## src/rtl/cpu_ce_gen.sv

```systemverilog
// CPU phase-enable generator: NMODES selectable divider periods, per-mode contention
// wait gating, glitch-free mode switching with an idle gap, and a fixed-rate aux enable.
module cpu_ce_gen #(
  parameter int                       NMODES      = 2,
  parameter int                       CNT_W       = 6,
  parameter logic [NMODES*CNT_W-1:0]  PERIODS     = {6'd27, 6'd16},
  parameter logic [NMODES-1:0]        NOWAIT_MASK = 2'b10,
  parameter int                       GAP         = 3,
  parameter int                       AUX_DIV     = 12,
  localparam int                      MW          = (NMODES > 1) ? $clog2(NMODES) : 1
) (
  input  logic          clk_sys,
  input  logic          reset,
  input  logic [MW-1:0] mode_req,
  input  logic          wait_req,
  input  logic          wait_dis,
  output logic          ce_p,
  output logic          ce_n,
  output logic          ce_aux,
  output logic [MW-1:0] mode_cur,
  output logic          switching,
  output logic          waiting
);

  typedef enum logic [1:0] {
    S_RUN,
    S_DRAIN,
    S_GAP
  } state_t;

  state_t           state;
  logic [CNT_W-1:0] cnt;
  logic [3:0]       gcnt;
  logic [7:0]       aux_cnt;

  logic [CNT_W-1:0] period_tab [NMODES];
  logic [CNT_W-1:0] p;
  logic             at_zero;
  logic             at_half;
  logic             at_last;
  logic             gate_new;
  logic             gated;

  for (genvar m = 0; m < NMODES; m++) begin : g_tab
    assign period_tab[m] = PERIODS[m*CNT_W +: CNT_W];
  end

  // NOTE: every always_comb output gets a default first, so no path can infer a latch.
  always_comb begin
    p        = period_tab[mode_cur];
    at_zero  = (cnt == '0);
    at_half  = (cnt == (p >> 1));
    at_last  = (cnt == p - 1'b1);
    gate_new = wait_req & ~wait_dis & ~NOWAIT_MASK[mode_cur];
    // The gate decided at period start already applies to that period's ce_p.
    gated    = at_zero ? gate_new : waiting;
  end

  // NOTE: sequential state uses non-blocking assignments only, so every register
  // samples pre-edge values regardless of statement order.
  always_ff @(posedge clk_sys) begin
    if (reset) begin
      state     <= S_RUN;
      cnt       <= '0;
      gcnt      <= '0;
      mode_cur  <= mode_req;
      ce_p      <= 1'b0;
      ce_n      <= 1'b0;
      switching <= 1'b0;
      waiting   <= 1'b0;
    end else begin
      ce_p <= 1'b0;
      ce_n <= 1'b0;
      cnt  <= at_last ? '0 : cnt + 1'b1;
      unique case (state)
        S_RUN: begin
          if (at_zero) waiting <= gate_new;
          ce_p <= at_zero & ~gated;
          ce_n <= at_half & ~gated;
          if (mode_req != mode_cur) begin
            state   <= S_DRAIN;
            waiting <= 1'b0;
          end
        end
        S_DRAIN: begin
          // Let the running period finish so no pulse is truncated.
          ce_p <= at_zero;
          ce_n <= at_half;
          if (at_last) begin
            state     <= S_GAP;
            switching <= 1'b1;
            gcnt      <= 4'(GAP);
          end
        end
        S_GAP: begin
          if (at_last) begin
            gcnt <= gcnt - 1'b1;
            if (gcnt == 4'd1) begin
              state     <= S_RUN;
              switching <= 1'b0;
              mode_cur  <= mode_req;
            end
          end
        end
        default: state <= S_RUN;
      endcase
    end
  end

  // Aux divider is independent of mode, wait and switching.
  always_ff @(posedge clk_sys) begin
    if (reset) begin
      aux_cnt <= '0;
      ce_aux  <= 1'b0;
    end else begin
      ce_aux  <= (aux_cnt == '0);
      aux_cnt <= (aux_cnt == 8'(AUX_DIV - 1)) ? '0 : aux_cnt + 1'b1;
    end
  end

endmodule
```

## config.mk

```make
export PLATFORM = asap7
export DESIGN_NAME = cpu_ce_gen
export DESIGN_NICKNAME = d
export VERILOG_FILES = /design/src/rtl/cpu_ce_gen.sv
export SDC_FILE = /design/constraint.sdc
export NUM_CORES = 1
export LEC_CHECK = 0
export ABC_AREA = 1
export CELL_PAD_IN_SITES_DETAIL_PLACEMENT = 0
export CELL_PAD_IN_SITES_GLOBAL_PLACEMENT = 1
export CORE_ASPECT_RATIO = 0.75
export CORE_MARGIN = 2
export CORE_UTILIZATION = 50
export CORNER = TC
export CTS_BUF_LIST = BUFx8_ASAP7_75t_R
export DETAILED_ROUTE_END_ITERATION = 7
export DONT_BUFFER_PORTS = 1
export PLACE_DENSITY_LB_ADDON = 0.1
export SLEW_MARGIN = 0
export SYNTH_ARGS = -nofsm -noshare
export SYNTH_HDL_FRONTEND = slang
export SYNTH_SLANG_ARGS = --single-unit
```

## constraint.sdc

```tcl
# times in ps, capacitances in fF
create_clock -name clk_sys -period 310 [get_ports clk_sys]
set_clock_uncertainty 20 [all_clocks]
set_input_delay 31 -clock clk_sys [delete_from_list [all_inputs] [get_ports clk_sys]]
set_output_delay 31 -clock clk_sys [all_outputs]
set_load 0.5 [all_outputs]
```

**Word-level counts from Yosys, hierarchy flattened**

Cells that the tools add are included.

- Output and inout bits: 6
- Bits of input ports: 5
- Register bits after elaboration: 26
- Logic and storage cells: 73

- Bitwise operators: 8
- Equal/unequal tests: 11
- $add $sub $neg: 4
- Order comparisons: 2
- Mux-type cells: 25
- Reduce and logical (&&, ||, !) cells: 13

Operator list:

| operator | count |
|---|---|
| 4-bit two-way mux | 3 |
| 6-bit two-way mux | 2 |
| 1-bit two-way mux | 11 |
| 8-bit by 1-bit adder with 8-bit output, second input constant | 1 |
| 8-bit by 4-bit equality test with 1-bit output, second input constant | 1 |
| 8-bit logical NOT | 1 |
| 2-bit two-way mux | 4 |
| 2-bit inequality test, second input constant | 4 |
| 4-bit case mux with 2 select lines | 1 |
| 4-bit AND reduction | 2 |
| 2-bit nonzero test | 4 |
| 6-bit by 1-bit adder with 6-bit output, second input constant | 1 |
| 6-bit by 5-bit equality test with 1-bit output | 1 |
| 6-bit equality test | 1 |
| 6-bit logical NOT | 1 |
| 1-bit case mux with 2 select lines | 3 |
| 2-bit case mux with 3 select lines | 1 |
| 3-bit AND reduction | 2 |
| 6-bit by 1-bit subtractor with 6-bit output, second input constant | 1 |
| 1-bit bitwise AND | 4 |
| 4-bit by 1-bit equality test with 1-bit output, second input constant | 1 |
| 2-bit OR reduction | 2 |
| 4-bit by 1-bit subtractor with 4-bit output, second input constant | 1 |
| 1-bit NOT | 3 |
| 7 further kinds | 7 |

**Depth between registers and ports, before layout**

Gate-level depths: netlist (run 1).

- Word-level depth: 9
- Gate-level depth with buffers: 7
- Gate-level depth less buffers: 7

**Least setup slack after synthesis (run 1)**

Ideal clock, no wire load.

- Path kind: register to register
- From: register mode_cur
- To: register mode_cur
- Path slack: 68.5 ps
- Setup time: 20.3 ps
- Arrival time: 201.2 ps
- Required time: 269.7 ps
- Period minus slack after synthesis: 241.5 ps
- Cell stages (with the launch flop): 7
- Path buffers: 0
- Cell sequence: DFFHQNx1 > XNOR2x2 > NOR2x2 > NAND2x2 > OAI21x1 > NOR2x1 > NOR2x2

- Cells in the longest elaborated chain, start to end: 8

RTL lines:

| element | RTL line | RTL |
|---|---|---|
| start: declaration | 20 | `output logic [MW-1:0] mode_cur,` |
| start signal: assignment | 66 | `mode_cur <= mode_req;` |
| start signal: assignment | 101 | `mode_cur <= mode_req;` |
| 1-bit NOT with 2-bit output (not written as such) | 50 | `p = period_tab[mode_cur];` |
| 4-bit two-way mux (not written as such) | 50 |  |
| 6-bit two-way mux (not written as such) (2 in series) | 50 |  |
| 6-bit by 1-bit subtractor with 6-bit output | 53 | `at_last = (cnt == p - 1'b1);` |
| 6-bit equality test | 53 |  |
| 2-bit nonzero test (no line) | - |  |
| 3-bit AND reduction (no line) | - |  |

Every way passes these cells. The select of a mux whose other input is x is not followed.
A chain may end at the register's enable or synchronous reset.

**Final worst setup path (run 1)**

- From: register state[1]
- To: register state[1]

- Cells in the longest elaborated chain, start to end: 3
- Elaborated cells on any way between the ends: 9
- Those cells by class: 6 x eq/ne; 1 x mux; 2 x reduce/logical

RTL lines:

| element | RTL line | RTL |
|---|---|---|
| start: declaration | 31 | `state_t state;` |
| start signal: assignment | 63 | `state <= S_RUN;` |
| start signal: assignment | 81 | `state <= S_DRAIN;` |
| start signal: assignment | 90 | `state <= S_GAP;` |
| 2-bit equality test, or another cell as far along | 75 | `unique case (state)` |
| 2-bit inequality test (no line) | - |  |
| 4-bit AND reduction (no line) | - |  |

Several ways; a longest one is shown, not always the timed one.

==> flow_metrics.tcl, run 1 <==
set metrics [dict create \
    grt_pass1_wl_microns 544 \
    fin_area_sq_um 23.81 \
    placedInstanceArea_sq_um 22.99 \
    drt-total-wl_microns 321 \
    cts_max_level 1 \
    diodes 0 \
    hold_end "mode_cur" \
    synth_top_area_share_pct 34.37 \
    synth.most_common_cell "INVx1" \
    cp_data_required_time_ps 324 \
    drt_iter0_drc 50 \
    grt_pass1_vias 1292 \
    final_util_pct 57.91 \
    syn2layout_area_growth_pct 7.929 \
    place_hpwl_microns 256.4 \
    cts_resized 0 \
    yosys.area_share.simple_pct 38.33 \
    timing.final.max_slew_violations 0 \
    powerDensity_nw_per_um2 8623 \
    synth_common_cells "28 x INVx1, 26 x DFFHQNx1, 25 x NAND2x1, 16 x NOR2x1, 14 x AOI21x1" \
    clk_pin_slew_worst_paths_ps 18 \
    vias 1336 \
    r2r_end "state[1]" \
    ant_nets 0 \
    syn_area_per_cell_sq_um 0.1239 \
    period_share_pct 79.47 \
    synth_fa_ha_area_share_pct 0 \
    ff2ff_setup_slack_ps 64 \
    fin_crit_ps 246.4 \
    place.gp.congestion 0.5170 \
    synth_comb_area_leader "simple AND/OR/NAND/NOR gates" \
    drtPass1Iterations 3 \
    routedWlPerCell_microns 1.446 \
    die_x_microns 11.67 \
    yosysUniqueCellTypes 25 \
    cp-start-kind "register" \
    p_leak_nw 20.02 \
    cap_violations 0 \
    outcome "finished clean" \
    port_buffers 0 \
    cts_hold_buf 4 \
    synth_top_flop_cell "DFFHQNx1" \
    yosysSeqAreaShare_pct 34.37 \
    clock_latency_ps 46 \
    initial_core_util_pct 53.65 \
    hold_path.class "input pin to register" \
    reg2reg_depth 7 \
    synth_seq_cells 26 \
    cts_buffer_depth 2 \
    max_slew.worst_pin.slew_ps 84.61 \
    synth_compound_area_share_pct 15.73 \
    postCtsSetupBuffers 0 \
    highest_layer "M5" \
    coreArea_sq_um 41.12 \
    wl_m3_microns 148 \
    drive_gt1_share_pct 21.43 \
    reg2reg_from "state[1]" \
    synth_xor_area_share_pct 4.362 \
    synth_area_sq_um 22.06 \
    dieHeight_microns 9.752 \
    cts_sinks 26 \
    tritoncts "built" \
    synth_warnings 1 \
    wl_m2_microns 143 \
    yosys.area.top_type "DFFHQNx1" \
    cts_root_buffer "BUFx8" \
    critPathKind "register to register" \
    routed_via_density 6.018 \
    final_nets 189 \
    hold_viol_final 0 \
    syn_inst 178 \
    synthArstFlopShare_pct 0 \
    end_kind "register" \
    io_pins 11 \
    rsz0062_at_grt "false" \
    ir_worst_vdd_mv 3.254 \
    grt_usage_pct 3.580 \
    die-area_sq_um 113.8 \
    whs_path_depth 4 \
    overflow 0 \
    fmax_mhz 4059 \
    worstPathArrival_ps 260 \
    drc 0 \
    syn_nets 183 \
    yosys-top-cells-area "DFFHQNx1 34%, NAND2x1 9.9%, AOI21x1 7.4%, NOR2x1 6.3%, OAI21x1 5.8%" \
    min-delay-start "mode_req" \
    rows 20 \
    wl_m4_microns 16 \
    worstPathMaxFanout 6 \
    grt_max_degree 14 \
    fin_tns_setup_ps 0 \
    slew-limit-headroom_pct 73.56 \
    numCtsBuffers 3 \
    setup_violations 0 \
]
-- flip-flops by register name (all words and copies together) (netlist names) --
signal     flops
ce_p           1
gcnt           4
switching      1
mode_cur       1
aux_cnt        8
state          2
ce_n           1
waiting        1
cnt            6
ce_aux         1
-- critical path, stage by stage (launching register included) --
cell      delay (ps)
DFFHQNx1          64
INVx2             26
NAND2x2           20
INVx3             20
NOR2x2            25
AOI21x1           28
OAI21x1           15
AOI21x1           14
-- cell families after synthesis --
family / count (synthesis)
buffers and inverters: 33
xor gates and xnor gates: 6
and+or+nand+nor: 82
AOI/OAI and AO/OA: 31
DFF: 26
-- layout by cell type, fill, tap and decap left out --
cell,count
AND3x1,7
AO21x1,4
NOR2x2,7
AND5x1,1
NAND3x1,5
XNOR2x2,2
INVx2,1
NAND2x1,25
XOR2x2,4
OA21x2,2
OR3x1,4
AND2x4,1
OAI21x1,11
INVx3,1
DFFHQNx1,26
AND3x4,1
BUFx8,3
NOR2x1,16
INVx1,28
BUFx2,4
NAND2x2,2
NOR3x1,2
AND2x2,8
AOI21x1,14
AND3x2,3
-- final cells by class --
class	count	area, sq um
timing repair buffer	4	0.2916
fill	226	17.31
multi-input combinational	119	12.89
inverter	30	1.356
sequential	26	7.582
tap	40	1.166
clock buffer	3	0.5249
-- metal layers --
layer  global-route usage (%)  up-vias
M7                          0        -
M2                      7.936      727
M4                      1.618       13
M1                          -      565
M5                      1.105        0
M6                          0        0
M3                      6.771       31
-- how the worst max path moves through the flow --
stage	start	endpoint	slack, ps
final	state[1]	state[1]	64
after global routing	gcnt[0]	mode_cur	55
after CTS	gcnt[0]	mode_cur	63
after detailed placement	mode_cur	mode_cur	59
after global placement	mode_cur	mode_cur	63
after floorplan	mode_cur	mode_cur	68
-- per-stage QoR --
stage	hold WS (ps)	cells	worst slack, ps	power (mW)
global route	3.583	222	54.70	0.2114
finish	3.162	222	63.64	0.2053
floorplan	18.71	178	68.47	0.1433
global placement	8.145	215	62.95	0.1431
detailed placement	8.055	215	59.25	0.1434
CTS	2.443	222	62.96	0.2071
-- power breakdown --
part	internal [mW]	total, mW	switching, mW	leakage (nW)
clock network	0.0332	0.0634	0.0302	0.716
logic	0.0128	0.0331	0.0203	13.5
registers	0.104	0.109	0.00501	5.77
total	0.150	0.205	0.0555	20.0
(Power assumes the default switching activity.)
==> run 2, diff against run 1 <==
--- a/config.mk
+++ b/config.mk
@@ -10,7 +10,7 @@
 export CELL_PAD_IN_SITES_GLOBAL_PLACEMENT = 1
 export CORE_ASPECT_RATIO = 0.75
 export CORE_MARGIN = 2
-export CORE_UTILIZATION = 50
+export CORE_UTILIZATION = 46
 export CORNER = TC
 export CTS_BUF_LIST = BUFx8_ASAP7_75t_R
 export DETAILED_ROUTE_END_ITERATION = 7
==> constraint.sdc (replaced) <==
# times in ps, capacitances in fF
create_clock -name clk_sys -period 200 [get_ports clk_sys]
set_clock_uncertainty 20 [all_clocks]
set_input_delay 20 -clock clk_sys [delete_from_list [all_inputs] [get_ports clk_sys]]
set_output_delay 20 -clock clk_sys [all_outputs]
set_load 0.5 [all_outputs]
==> flow_metrics.tcl, run 2 (synthesized netlist as in run 1, its figures left out) <==
set metrics [dict create \
    violations "negative hold slack, negative setup slack" \
    fin_crit_ps 236.4 \
    cap_violations 0 \
    cts_sinks 26 \
    largest_register_ff_count 8 \
    drc 0 \
    power_frac_clock_pct 30.1 \
    cts_max_level 1 \
    die-area_sq_um 119.9 \
    multiInputGateArea_sq_um 12.95 \
    drtPass1Iterations 3 \
    worstPathArrival_ps 252 \
    die_x_microns 12.00 \
    cts_hold_buf 7 \
    tritoncts "built" \
    diodes 0 \
    hold_viol_final 22 \
    end_kind "register" \
    grt_usage_pct 3.716 \
    slew-limit-headroom_pct 81.42 \
    ir_worst_vdd_mv 4.590 \
    placedInstanceArea_sq_um 26.40 \
    grt_pass1_vias 1486 \
    io_pins 11 \
    ant_nets 0 \
    hold_path.class "input pin to register" \
    rows 21 \
    overflow 0 \
    port_buffers 0 \
    setup_violations 25 \
    worst_slack_ps -36.38 \
    outcome "finished, violations left" \
    initial_core_util_pct 49.01 \
    max_slew.worst_pin.slew_ps 59.45 \
    powerDensity_nw_per_um2 12190 \
    syn2layout_area_growth_pct 27.69 \
    layout_commonest_cell "BUFx3" \
    hold_slack_ps -54.88 \
    timing.final.max_slew_violations 0 \
    p_leak_nw 28.32 \
    cp_data_required_time_ps 215 \
    cts_root_buffer "BUFx8" \
    dieHeight_microns 9.997 \
    rsz0062_at_grt "true" \
    net-switching-power_mw 0.09234 \
    top_register "aux_cnt" \
    vias 1511 \
    drive_gt1_share_pct 38.43 \
    post-place-ws_ps -40.13 \
    coreArea_sq_um 45.01 \
    routed_via_density 5.576 \
    fmax_mhz 4230 \
    clk_pin_slew_worst_paths_ps 18 \
    fin_area_sq_um 28.17 \
    cts_buffer_depth 2 \
    intPower_mw 0.2510 \
    drt-total-wl_microns 346 \
    cp-start-kind "register" \
    largestRegisters "aux_cnt: 8 flops, cnt: 6 flops, gcnt: 4 flops" \
    worstPathMaxFanout 5 \
    numCtsBuffers 3 \
    drt_iter0_drc 6 \
    grt_pass1_wl_microns 605 \
    place.gp.congestion 0.5324 \
    period_share_pct 118.2 \
    nFillCells 237 \
    place_hpwl_microns 281 \
    final_nets 235 \
    grt_max_degree 16 \
    critPathKind "register to register" \
    routedWlPerCell_microns 1.277 \
    seqPwrFrac_pct 48.6 \
    clock_latency_ps 47 \
    seq_area_sq_um 7.582 \
    final_cell_mix "40 x BUFx3, 27 x INVx1, 26 x DFFHQNx1, 24 x NAND2x1, 16 x NOR2x1" \
    combPwrFrac_pct 21.3 \
    p_sw_share_pct 26.89 \
]
## run 2: cell types whose count changed in the layout (fill, tap and decap cells not counted)
cell,before,now
INVx3,1,2
INVx2,1,2
NAND2x1,25,24
INVx1,28,27
BUFx6f,0,3
NAND2x2,2,3
BUFx2,4,7
BUFx3,0,40
## run 2: final cells by class
cell class                      count  share of cell area (%)
Clock buffer                        3                   1.863
Clock inverter                      1                  0.2588
Inverter                           30                   4.865
Multi-Input combinational cell    119                   45.96
Sequential cell                    26                   26.92
Tap cell                           42                   4.348
Timing Repair Buffer               50                   15.79
## run 2: worst max-delay path, cell delays in order (launching register included)
cell and delay (ps):
DFFHQNx1 67, XOR2x2 45, NOR2x2 16, AND2x4 27, NOR2x2 18, AND3x2 29
## run 2: metal layers
metal	global-route usage (%)	share of wire (%)	vias up	wire, microns
M1	-	-	658	-
M2	8.151	45	807	157
M3	7.483	46	39	158
M4	1.627	6.9	7	24
M5	0.6559	1.7	0	6
M6	0	0	0	0
M7	0	0	-	0
## run 2: what timing repair did
action,in CTS,in global routing
setup endpoints to repair,25,25
endpoints found under the hold margin,26,22
pin swaps,18,9
setup buffers,5,1
resized for setup,2,0
## run 2: worst paths after layout
path	cells past startpoint	end	from	slack [ps]
worst max-delay path	5	cnt[4]	mode_cur	-36
worst min-delay path	1	gcnt[2]	reset	-55
worst max register to register	5	cnt[4]	mode_cur	-36
worst min register to register	1	ce_aux	aux_cnt[3]	39
## run 2: power groups by stage
stage	Clock (mW)	Sequential, mW	Combinational, mW
floorplan	0	0.171	0.0516
detailed placement	0	0.173	0.0687
global route	0.111	0.167	0.0766
CTS	0.106	0.167	0.0735
global placement	0	0.172	0.0685
finish	0.103	0.167	0.0732
## run 2: metrics by stage
step | power, mW | std cells | TNS, ps | util (%)
final | 0.3434 | 271 | -630.7 | 62.59
after global routing | 0.3543 | 271 | -800.7 | 62.59
after CTS | 0.3461 | 270 | -631.8 | 62.39
after floorplan | 0.2224 | 178 | -601.1 | -
after detailed placement | 0.2414 | 254 | -747.6 | 58.67
after global placement | 0.2410 | 254 | -687.6 | 58.67
==> run 3, diff against run 2 <==
--- a/config.mk
+++ b/config.mk
@@ -8,7 +8,7 @@
 export ABC_AREA = 1
 export CELL_PAD_IN_SITES_DETAIL_PLACEMENT = 0
 export CELL_PAD_IN_SITES_GLOBAL_PLACEMENT = 1
-export CORE_ASPECT_RATIO = 0.75
+export CORE_ASPECT_RATIO = 1.75
 export CORE_MARGIN = 2
 export CORE_UTILIZATION = 46
 export CORNER = TC
==> flow_metrics.tcl, run 3 (synthesized netlist as in run 1, its figures left out) <==
set metrics [dict create \
    largestRegisters "aux_cnt: 8 flops, cnt: 6 flops, gcnt: 4 flops" \
    dieHeight_microns 13.16 \
    placedInstanceArea_sq_um 27.10 \
    multiInputGateArea_sq_um 13.01 \
    rows 33 \
    drtPass1Iterations 4 \
    clock_latency_ps 47 \
    p_leak_nw 27.74 \
    clk_pin_slew_worst_paths_ps 18 \
    wl_m2_microns 112 \
    drive_gt1_share_pct 37.78 \
    drt-total-wl_microns 378 \
    drt_iter0_drc 21 \
    routedWlPerCell_microns 1.299 \
    crit_buf_inv 1 \
    drc 0 \
    cp_top_family "flip-flops" \
    place.gp.congestion 0.5165 \
    layout_commonest_cell "BUFx3" \
    p_sw_share_pct 27.20 \
    timing.final.max_slew_violations 0 \
    wl_m4_microns 10 \
    wl_m3_microns 243 \
    worstPathCellList "XOR2x2 > NOR2x2 > NAND2x2 > BUFx6f > OAI21x1 > AOI21x1" \
    max_stage_delay_ps 66 \
    overflow 0 \
    hold_path.class "input pin to register" \
    cts_buffer_depth 2 \
    cts_sinks 26 \
    final_nets 231 \
    intPower_mw 0.2500 \
    final_util_pct 62.55 \
    place_hpwl_microns 323.7 \
    cts_hold_buf 7 \
    port_buffers 0 \
    die-area_sq_um 121.5 \
    io_pins 11 \
    cap_violations 0 \
    fin_area_sq_um 28.59 \
    grt_pass1_wl_microns 660 \
    critPathKind "register to register" \
    grt_usage_pct 4.022 \
    grt_pass1_vias 1681 \
    initial_core_util_pct 48.26 \
    diodes 0 \
    slew-limit-headroom_pct 81.58 \
    syn2layout_area_growth_pct 29.61 \
    fin_crit_ps 234.5 \
    tritoncts "built" \
    slowest_stage "DFFHQNx1" \
    violations "negative hold slack, negative setup slack" \
    powerDensity_nw_per_um2 12010 \
    nFillCells 287 \
    coreArea_sq_um 45.71 \
    grt_max_degree 16 \
    die_x_microns 9.234 \
    max_slew.worst_pin.slew_ps 58.94 \
    cp-start-kind "register" \
    top_register "aux_cnt" \
    worst_slack_ps -34.51 \
    hold_slack_ps -54.26 \
    largest_register_ff_count 8 \
    worstPathArrival_ps 249 \
    numCtsBuffers 3 \
    setup_violations 22 \
    end_kind "register" \
    rsz0062_at_grt "true" \
    cts_root_buffer "BUFx8" \
    net-switching-power_mw 0.09341 \
    ff2ff_setup_slack_ps -35 \
    highest_layer "M5" \
    outcome "finished, violations left" \
    cp_data_required_time_ps 214 \
    seqPwrFrac_pct 48.6 \
    ant_nets 0 \
    combPwrFrac_pct 21.2 \
    hold_viol_final 22 \
    ir_worst_vdd_mv 6.795 \
    worstPathMaxFanout 5 \
    vias 1472 \
    seq_area_sq_um 7.582 \
    period_share_pct 117.3 \
    routed_via_density 5.058 \
    fmax_mhz 4264 \
    cts_max_level 1 \
    power_frac_clock_pct 30.2 \
    total_power_mw 0.3434 \
    final_cell_mix "36 x BUFx3, 27 x INVx1, 26 x DFFHQNx1, 23 x NAND2x1, 16 x NOR2x1" \
]
[run 3: metrics by stage]
stage	setup WS [ps]	instances	TNS, ps
floorplan	-40.54	178	-601.1
global placement	-37.34	278	-575.8
detailed placement	-41.94	278	-652.4
CTS	-36.12	291	-555.5
global route	-42.61	291	-699.8
finish	-34.51	291	-529.5
[run 3: timing repair]
item	4_1_cts	5_1_grt
pin swaps	15	5
hold endpoints to repair	26	22
resized for setup	3	2
setup endpoints to repair	23	24
setup buffers	2	1
[run 3: worst register-to-register path, delay by kind of cell, from the launching register on]
family	cells	stage delay [ps]
flops	1	66
xor+xnor	1	44
simple gates	2	41
buf+inv	1	26
compound gates	2	25
[run 3: final timing paths]
check	from	end	cells after the start
worst min-delay path	reset	waiting	1
worst max register to register	mode_cur	gcnt[3]	6
worst max-delay path	mode_cur	gcnt[3]	6
worst min register to register	aux_cnt[3]	ce_aux	1
[run 3: layout make-up]
cell class	instances	share of cell area, %
clock buffers	3	1.836
clock inverters	1	0.2550
inverters	30	4.844
multi-input cells	119	45.49
flip-flops and latches	26	26.52
well taps	66	6.731
repair buffers	46	14.33
[run 3: layer usage]
metal | GRT usage, % | up-vias
M7 | 0 | -
M6 | 0 | 0
M5 | 1.429 | 0
M4 | 0.9872 | 12
M3 | 10.82 | 20
M2 | 5.610 | 790
M1 | - | 650
[run 3: power by group through the flow]
stage	logic, mW	clock network, mW	registers (mW)
after floorplan	0.0516	0	0.171
after global placement	0.0670	0	0.172
after detailed placement	0.0674	0	0.173
after CTS	0.0720	0.106	0.167
after global routing	0.0761	0.110	0.167
final	0.0728	0.104	0.167
